--- src/rtl/xoodyak_seq_pkg.sv ---
// Shared types and constants for the Xoodyak command sequencer.
// FSM states, op codes and the default output-op mask.
package xoodyak_seq_pkg;

    typedef enum logic [1:0] {
        ST_IDLE,
        ST_ISSUE,
        ST_WAIT,
        ST_EMIT
    } seq_state_e;

    localparam logic [2:0] OP_IDLE    = 3'd0;
    localparam logic [2:0] OP_INIT    = 3'd1;
    localparam logic [2:0] OP_NONCE   = 3'd2;
    localparam logic [2:0] OP_ASSOC   = 3'd3;
    localparam logic [2:0] OP_CRYPT   = 3'd4;
    localparam logic [2:0] OP_DECRYPT = 3'd5;
    localparam logic [2:0] OP_SQUEEZE = 3'd6;
    localparam logic [2:0] OP_RATCHET = 3'd7;

    localparam logic [7:0] OUT_MASK_DEFAULT = 8'b0111_0000;

    function automatic int cont_bit(input int opw);
        return opw - 1;
    endfunction

endpackage

--- src/rtl/xoodyak_cmd_fifo.sv ---
// Synchronous command FIFO with occupancy count.
// Head entry is read combinationally and stays until popped.
module xoodyak_cmd_fifo #(
    parameter int WIDTH = 8,
    parameter int DEPTH = 8
) (
    input  logic                     clk,
    input  logic                     rst,
    input  logic                     push,
    input  logic                     pop,
    input  logic [WIDTH-1:0]         wdata,
    output logic [WIDTH-1:0]         rdata,
    output logic [$clog2(DEPTH):0]   count,
    output logic                     full,
    output logic                     empty
);

    localparam int AW = $clog2(DEPTH);

    logic [WIDTH-1:0] mem_q [DEPTH];
    logic [AW-1:0]    wr_q;
    logic [AW-1:0]    rd_q;
    logic [AW:0]      cnt_q;
    logic             do_push;
    logic             do_pop;

    assign full    = (cnt_q == (AW+1)'(DEPTH));
    assign empty   = (cnt_q == '0);
    assign do_push = push & ~full;
    assign do_pop  = pop & ~empty;
    assign rdata   = mem_q[rd_q];
    assign count   = cnt_q;

    always_ff @(posedge clk) begin
        if (do_push) begin
            mem_q[wr_q] <= wdata;
        end
    end

    // DEPTH is a power of two, so pointers wrap naturally.
    always_ff @(posedge clk or posedge rst) begin
        if (rst) begin
            wr_q  <= '0;
            rd_q  <= '0;
            cnt_q <= '0;
        end else begin
            if (do_push) wr_q <= wr_q + 1'b1;
            if (do_pop)  rd_q <= rd_q + 1'b1;
            case ({do_push, do_pop})
                2'b10:   cnt_q <= cnt_q + 1'b1;
                2'b01:   cnt_q <= cnt_q - 1'b1;
                default: cnt_q <= cnt_q;
            endcase
        end
    end

endmodule

--- src/rtl/xoodyak_op_sequencer.sv ---
// Flow-controlled command sequencer in front of xoodyak_build.
// Issues queued ops with repeats, returns outputs, aborts hung ops.
module xoodyak_op_sequencer
    import xoodyak_seq_pkg::*;
#(
    parameter int         DEPTH    = 8,
    parameter int         OPW      = 6,
    parameter int         DW       = 192,
    parameter int         REPW     = 4,
    parameter logic [7:0] OUT_MASK = OUT_MASK_DEFAULT,
    parameter int         TIMEOUT  = 1024
) (
    input  logic                   eph1,
    input  logic                   reset,
    input  logic                   cmd_valid,
    output logic                   cmd_ready,
    input  logic [OPW-1:0]         cmd_op,
    input  logic [REPW-1:0]        cmd_rep,
    input  logic [DW-1:0]          cmd_data,
    output logic                   core_start,
    output logic [OPW-1:0]         core_opmode,
    output logic [DW-1:0]          core_textin,
    input  logic                   core_finished,
    input  logic [DW-1:0]          core_textout,
    output logic                   res_valid,
    input  logic                   res_ready,
    output logic [DW-1:0]          res_data,
    output logic [OPW-1:0]         res_op,
    output logic                   busy,
    output logic                   err_timeout,
    output logic [$clog2(DEPTH):0] fifo_count
);

    localparam int FW  = OPW + REPW + DW;
    localparam int WDW = (TIMEOUT < 2) ? 1 : $clog2(TIMEOUT);
    localparam logic [WDW-1:0] WD_LAST = WDW'((TIMEOUT > 0) ? TIMEOUT - 1 : 0);

    seq_state_e      state_q, state_d;
    logic [OPW-1:0]  op_q, op_d;
    logic [DW-1:0]   data_q, data_d;
    logic [REPW-1:0] rep_q, rep_d;
    logic [WDW-1:0]  wd_q, wd_d;
    logic [DW-1:0]   res_data_q, res_data_d;
    logic [OPW-1:0]  res_op_q, res_op_d;
    logic            err_q, err_d;

    logic            fifo_push, fifo_pop;
    logic            fifo_full, fifo_empty;
    logic [FW-1:0]   fifo_rdata;
    logic            step;

    assign cmd_ready = ~fifo_full;
    assign fifo_push = cmd_valid & ~fifo_full;

    xoodyak_cmd_fifo #(
        .WIDTH(FW),
        .DEPTH(DEPTH)
    ) u_fifo (
        .clk  (eph1),
        .rst  (reset),
        .push (fifo_push),
        .pop  (fifo_pop),
        .wdata({cmd_op, cmd_rep, cmd_data}),
        .rdata(fifo_rdata),
        .count(fifo_count),
        .full (fifo_full),
        .empty(fifo_empty)
    );

    always_comb begin
        state_d    = state_q;
        op_d       = op_q;
        data_d     = data_q;
        rep_d      = rep_q;
        wd_d       = wd_q;
        res_data_d = res_data_q;
        res_op_d   = res_op_q;
        err_d      = err_q;
        fifo_pop   = 1'b0;
        step       = 1'b0;
        unique case (state_q)
            ST_IDLE: begin
                if (!fifo_empty) begin
                    op_d    = fifo_rdata[FW-1 -: OPW];
                    rep_d   = fifo_rdata[DW +: REPW];
                    data_d  = fifo_rdata[DW-1:0];
                    state_d = ST_ISSUE;
                end
            end
            ST_ISSUE: begin
                wd_d    = '0;
                state_d = ST_WAIT;
            end
            ST_WAIT: begin
                // A finish in the same cycle as the timeout takes priority.
                if (core_finished) begin
                    if (OUT_MASK[op_q[2:0]]) begin
                        res_data_d = core_textout;
                        res_op_d   = op_q;
                        state_d    = ST_EMIT;
                    end else begin
                        step = 1'b1;
                    end
                end else if (TIMEOUT != 0 && wd_q == WD_LAST) begin
                    err_d    = 1'b1;
                    fifo_pop = 1'b1;
                    state_d  = ST_IDLE;
                end else begin
                    wd_d = wd_q + 1'b1;
                end
            end
            ST_EMIT: begin
                if (res_ready) step = 1'b1;
            end
            default: state_d = ST_IDLE;
        endcase
        if (step) begin
            if (rep_q != '0) begin
                rep_d   = rep_q - 1'b1;
                state_d = ST_ISSUE;
            end else begin
                fifo_pop = 1'b1;
                state_d  = ST_IDLE;
            end
        end
    end

    always_ff @(posedge eph1 or posedge reset) begin
        if (reset) begin
            state_q    <= ST_IDLE;
            op_q       <= '0;
            data_q     <= '0;
            rep_q      <= '0;
            wd_q       <= '0;
            res_data_q <= '0;
            res_op_q   <= '0;
            err_q      <= 1'b0;
        end else begin
            state_q    <= state_d;
            op_q       <= op_d;
            data_q     <= data_d;
            rep_q      <= rep_d;
            wd_q       <= wd_d;
            res_data_q <= res_data_d;
            res_op_q   <= res_op_d;
            err_q      <= err_d;
        end
    end

    logic active;
    assign active      = (state_q == ST_ISSUE) || (state_q == ST_WAIT);
    assign core_start  = (state_q == ST_ISSUE);
    assign core_opmode = active ? op_q : '0;
    assign core_textin = active ? data_q : '0;
    assign res_valid   = (state_q == ST_EMIT);
    assign res_data    = res_data_q;
    assign res_op      = res_op_q;
    assign busy        = (state_q != ST_IDLE) || !fifo_empty;
    assign err_timeout = err_q;

endmodule

--- config.mk ---
export PLATFORM = ihp-sg13g2
export DESIGN_NAME = xoodyak_op_sequencer
export DESIGN_NICKNAME = d
export VERILOG_FILES = /design/src/rtl/xoodyak_seq_pkg.sv /design/src/rtl/xoodyak_cmd_fifo.sv /design/src/rtl/xoodyak_op_sequencer.sv
export SDC_FILE = /design/constraint.sdc
export NUM_CORES = 2
export LEC_CHECK = 0
export BUFFER_PORTS_ARGS = -buffer_cell sg13g2_buf_2
export CORE_MARGIN = 24
export CORE_UTILIZATION = 59
export CTS_CLUSTER_DIAMETER = 40
export DETAILED_ROUTE_END_ITERATION = 7
export PLACE_DENSITY_LB_ADDON = 0.08
export SKIP_CTS_REPAIR_TIMING = 1
export SYNTH_ARGS = -nofsm -noshare
export SYNTH_HDL_FRONTEND = slang
export SYNTH_SLANG_ARGS = --single-unit
--- constraint.sdc ---
create_clock -name eph1 -period 10.9 [get_ports eph1]
set_input_delay 1.09 -clock eph1 [delete_from_list [all_inputs] [get_ports eph1]]
set_output_delay 1.09 -clock eph1 [all_outputs]
set_load 0.02 [all_outputs]
### Word-level counts from Yosys, hierarchy flattened

Memories as Yosys holds them, arrays and structs flattened.
Cells that the tools add are included.

| storage, ports and cells | value |
|---|---|
| memories kept | 2 |
| output and inout bits | 405 |
| bits in read-only memories | 8 |
| memory bits (writable) | 1,616 |
| word-level logic and storage cells | 82 |
| input port bits | 399 |
| register bits | 423 |

Memories:

| name | words | width | rd ports | clocked after Yosys merged registers in | wr ports | line | RTL |
|---|---|---|---|---|---|---|---|
| u_fifo.mem_q | 8 | 202 | 1 | 0 | 1 | xoodyak_cmd_fifo.sv:20 | `logic [WIDTH-1:0] mem_q [DEPTH];` |
| (no name shown) | 8 | 1 | 1 | 0 | 0 | xoodyak_op_sequencer.sv:97 | `if (OUT_MASK[op_q[2:0]]) begin` |

| operators by class | value |
|---|---|
| reduce and logical (&&, ||, !) cells | 15 |
| order comparisons | 1 |
| eq/ne operators | 12 |
| add/sub/neg operators | 6 |
| multiplexer cells | 29 |
| bitwise operators | 6 |

Operators with widths:

| cell | number |
|---|---|
| 2-to-1 mux 192 bit | 1 |
| 2-to-1 mux 10 bit | 2 |
| case mux 10 bit (2 select lines) | 1 |
| 2-to-1 mux 4 bit | 4 |
| 2-to-1 mux 1 bit | 12 |
| adder 10 x 1 -> 10 bit (second input constant) | 1 |
| == test 10 bit (second input constant) | 1 |
| 2-to-1 mux 2 bit | 5 |
| AND reduction 3 bit | 3 |
| inequality test 4 bit (second input constant) | 2 |
| case mux 4 bit (2 select lines) | 1 |
| nonzero test 4 bit | 2 |
| subtractor 4 x 1 -> 4 bit (second input constant) | 2 |
| adder 3 x 1 -> 3 bit (second input constant) | 2 |
| == test 2 bit (second input constant) | 3 |
| 2-to-1 mux 6 bit | 1 |
| case mux 2 bit (3 select lines) | 1 |
| nonzero test 2 bit | 3 |
| adder 4 x 1 -> 4 bit (second input constant) | 1 |
| == test 2 x 1 -> 1 bit (second input constant) | 2 |
| == test 4 bit (second input constant) | 1 |
| zero test 4 bit | 1 |
| less-than comparator 3 x 4 -> 1 bit (second input constant) | 1 |
| inequality test 2 bit (second input constant) | 2 |
| other kinds (9) | 14 |

### Logic depth before layout (Yosys ltp)

| logic depth | value |
|---|---|
| depth after elaboration | 9 |
| depth in mapped cells | 12 |
| mapped depth without buffers | 6 |

### Modules after synthesis

A second synthesis with hierarchy kept.

| second synthesis, totals | value |
|---|---|
| cells, all modules | 5,618 |
| area total of the unflattened synthesis | 170,734.9 um^2 |

Modules (own cells, without submodules):

| module | area an instance (um^2) | times used | cells each |
|---|---|---|---|
| xoodyak_cmd_fifo | 139,844.8 | 1 | 4,434 |
| xoodyak_op_sequencer | 30,890.1 | 1 | 1,184 |

### Worst setup path before layout

No wires, ideal clock.

| path | value |
|---|---|
| kind | register -> output |
| from | register state_q[1] |
| to | output port core_textin[171] |
| setup slack | 8.817 ns |
| buffers on the path | 6 |
| data arrival time | 0.993 ns |
| stages on the path, launching flop included | 10 |
| cell sequence | dfrbpq_1 > buf_4 > buf_2 > nand2b_1 > buf_2 > nand2b_1 > buf_4 > buf_4 > buf_2 > and2_1 |

| between the ends | value |
|---|---|
| cells in the longest elaborated chain, start to end | 3 |
| elaborated cells between the ends (all ways) | 4 |

Ends and longest elaborated chain:

| what | line | RTL |
|---|---|---|
| start: declaration | xoodyak_op_sequencer.sv:38 | `seq_state_e state_q, state_d;` |
| start signal: assignment | xoodyak_op_sequencer.sv:139 | `state_q <= state_d;` |
| == test 2 x 1 -> 1 bit / == test 2 bit (equally long branches) | xoodyak_op_sequencer.sv:151 | `assign active = (state_q == ST_ISSUE) \|\| (state_q == ST_WAIT);` |
| logical OR 1 bit * | xoodyak_op_sequencer.sv:151 |  |
| 2-to-1 mux 192 bit * | xoodyak_op_sequencer.sv:154 | `assign core_textin = active ? data_q : '0;` |
| end: declaration | xoodyak_op_sequencer.sv:22 | `output logic [DW-1:0] core_textin,` |

Every way passes the cells marked *; elsewhere a longest branch is shown, timed or not.

### Worst setup path in the final report

| path | value |
|---|---|
| from | register state_q[0] |
| to | output port core_textin[132] |

Same word-level chain as after synthesis.

==> impl_metrics.toml <==
[status]
status = "complete, but fails checks"
violations = "fanout limit"

[placed_design]
numPortBuffers = 803
gp_routability_congestion = 0.647
place_inst = 8481
dp_hpwl_mm = 251

[power_and_ir_drop]
p_switching_mw = 7.89
seqPwrFrac_pct = 45.9
p_clk_share_pct = 30.4
leakage_nw = 6870
fin_total_pwr_mw = 36.0
powerDensity_nw_per_um2 = 170
p_int_mw = 28.1
p_sw_share_pct = 21.9
combPwrFrac_pct = 23.6
ir_drop_mv = 2.53

[global_routing]
gr-total-overflow = 0
grt_max_degree = 17
grt_usage_pct = 11.9
grt_pass1_vias = 60000
antenna_found_initial = 2
grt_pass1_wl_mm = 482

[critical_path]
reg2reg_setup_slack_ns = 7.32
cp_data_arrival_time_ns = 2.99
crit_top_cell = "buf_1"
setup.worst_path.class = "reg2out"
cp_cell_sequence = "nand2b_1 > nand2b_1 > buf_1 > buf_1 > buf_1 > buf_1 > buf_1 > buf_1 > buf_1 > and2_1 > buf_2"
critPathMaxFanout = 8
critPathCaptureType = "output port"
cp_slowest_stage_delay_ns = 0.33
start_kind = "flop"
cp.required_ns = 9.81
cpMaxStageDelayCell = "buf_1"

[sta]
period_needed_ns = 4.08
setup_violations = 0
clock-skew-final_ns = 0.0133
rsz0062_at_grt = "no"
fmax_mhz = 245
worst_slew_pin_slew_ns = 0.875
finalHoldViolCount = 0
finalCritPeriodShare_pct = 37.4
maxSlewViolCount = 0
drv_fanout = 1
slew_headroom_pct = 65.1
fin_tns_setup_ns = 0

[yosys]
yosys-top-cells-area = "dfrbpq_1 58%, mux2_1 13%, mux4_1 9.0%"
synth_cell_types = 39
ys_warn_count = 1
yosys.area.top_type_share_pct = 58.2
synth_area_per_cell_um2 = 28.3
ys.flop_type = "dfrbpq_1"
ys_seq_area_share_pct = 58.2
yosys.area.top_type = "dfrbpq_1"
syn_area_um2 = 172000
ys_ff_latch = 2039
synth_cells = 6060

[cells_and_area]
n_antenna_cell = 0
drive_gt1_share_pct = 23.4
fin_nets = 9386
syn2layout_area_growth_pct = 23.3
stdcell_count = 9335

[cts]
root_buffer = "buf_16"
numClockSinks = 2039
clk_latency_ns = 0.47
clockBufferDepth = 4
numCtsBuffers = 504
tritoncts = "done"
htreeDepth = 6
clkTransAtPathRegs_ns = 0.02

[floorplanning]
initial_core_util_pct = 59.3
nWellTaps = 0
die_area_um2 = 345000
io_pins = 804
core_area_um2 = 289000
num_rows = 142
chipHeight_um = 587
die_w_um = 587

[route]
detail-route-antenna-nets = 0
wl_mm = 329
dr.pass1.iters = 4
vias = 54600
drt_iter0_drc = 2478
wire_per_inst_um = 35.3
vias_per_cell = 5.85
drcViolationCount = 0

[worst_hold_path]
min_path_type = "reg2reg"

[flow_run]
maxCapViolCount = 0
-- power groups by stage --
stage	Clock [mW]	Sequential [mW]	Combinational [mW]
detailed placement	0	16.6	8.47
finish	11.0	16.5	8.49
global placement	0	16.5	8.35
global route	11.3	16.8	9.15
CTS	11.0	16.5	8.57
floorplan	0	16.3	6.92
-- state kept, by name (all words and copies together), names as in the netlist --
| register | cells |
|---|---|
| res_data | 192 |
| u_fifo.count | 4 |
| wd_q | 10 |
| state_q | 2 |
| res_op | 6 |
| rep_q | 4 |
| u_fifo.rd_q | 3 |
| err_timeout | 1 |
| op_q | 6 |
| data_q | 192 |
| u_fifo.wr_q | 3 |
| u_fifo.mem_q | 1616 |
-- area by class of cell --
| cell class | count | area [um2] |
|---|---|---|
| multi-input cells | 3351 | 59500 |
| fillers | 11000 | 77800 |
| repair buffers | 1465 | 12100 |
| clock buffers | 621 | 26600 |
| flip-flops and latches | 2039 | 99900 |
| clock inverters | 233 | 1690 |
| inverters | 10 | 56.2 |
| tie cells | 1616 | 11700 |
-- cell families after synthesis --
logic type	synth area share (%)
compound gates	2.33
buf+inv	7.12
flops	58.2
other cells	0.00423
simple gates	3.39
mux	28.8
xor+xnor	0.110
-- cells in the mapped netlist, types with 2 or more instances --
cell / instances
a21oi_1: 210
mux2_2: 611
buf_4: 89
nand3_1: 11
nand2b_1: 12
or2_1: 2
xnor2_1: 8
and2_1: 202
xor2_1: 5
inv_1: 9
nand4_1: 4
and2_2: 2
nor2b_1: 204
buf_8: 134
buf_2: 68
and3_1: 2
o21ai_1: 217
mux2_1: 1207
nor3_1: 9
buf_1: 252
mux4_1: 404
dfrbpq_1: 2039
a21o_1: 6
nand3b_1: 2
buf_16: 116
nor2_1: 6
nor4_1: 3
nand2_1: 215
-- final timing paths --
check / to / depth (start not counted) / startpoint
max: core_textin[132] / 11 / state_q[0]
min: data_q[74] / 2 / data_q[74]
max reg2reg: data_q[131] / 11 / u_fifo.rd_q[0]
min reg2reg: data_q[74] / 2 / data_q[74]
max in group asynchronous: data_q[161] / 9 / reset
min in group asynchronous: res_data[96] / 2 / reset
-- critical path: cells and delay by family (launching register included) --
| family | cells | cell delay [ns] |
|---|---|---|
| flops | 1 | 0.23 |
| buf+inv | 8 | 1.69 |
| simple gates | 3 | 0.60 |
-- metrics by stage --
stage / cell area, um2 / util (%) / worst slack (ns) / hold slack (ns)
2_1_floorplan: 183000 / - / 2.49 / 0.262
3_3_place_gp: 183000 / 63.3 / 6.81 / 0.272
3_5_place_dp: 183000 / 63.3 / 6.72 / 0.275
4_1_cts: 212000 / 73.1 / 6.61 / 0.281
5_1_grt: 212000 / 73.1 / 6.38 / 0.289
6_report: 212000 / 73.1 / 6.82 / 0.278
-- cells in the final DEF, fill, tap and decap left out, types with 98 or more instances in the layout --
cell type / instances
buf_1: 662
mux4_1: 404
o21ai_1: 217
inv_2: 98
buf_16: 548
mux2_1: 1207
dfrbpq_1: 2039
a21oi_1: 210
inv_1: 99
nand2_1: 215
tiehi: 1616
buf_2: 803
nor2b_1: 204
and2_1: 202
mux2_2: 611
-- routing by layer --
metal   vias up  GRT usage, %  wire length, um
Metal3      522          19.3           147000
Metal2    25700          29.1           178000
Metal5        -             0               34
Metal1    28400             -                -
Metal4        6        0.0285             4130
Power figures use the tool's default switching activity.
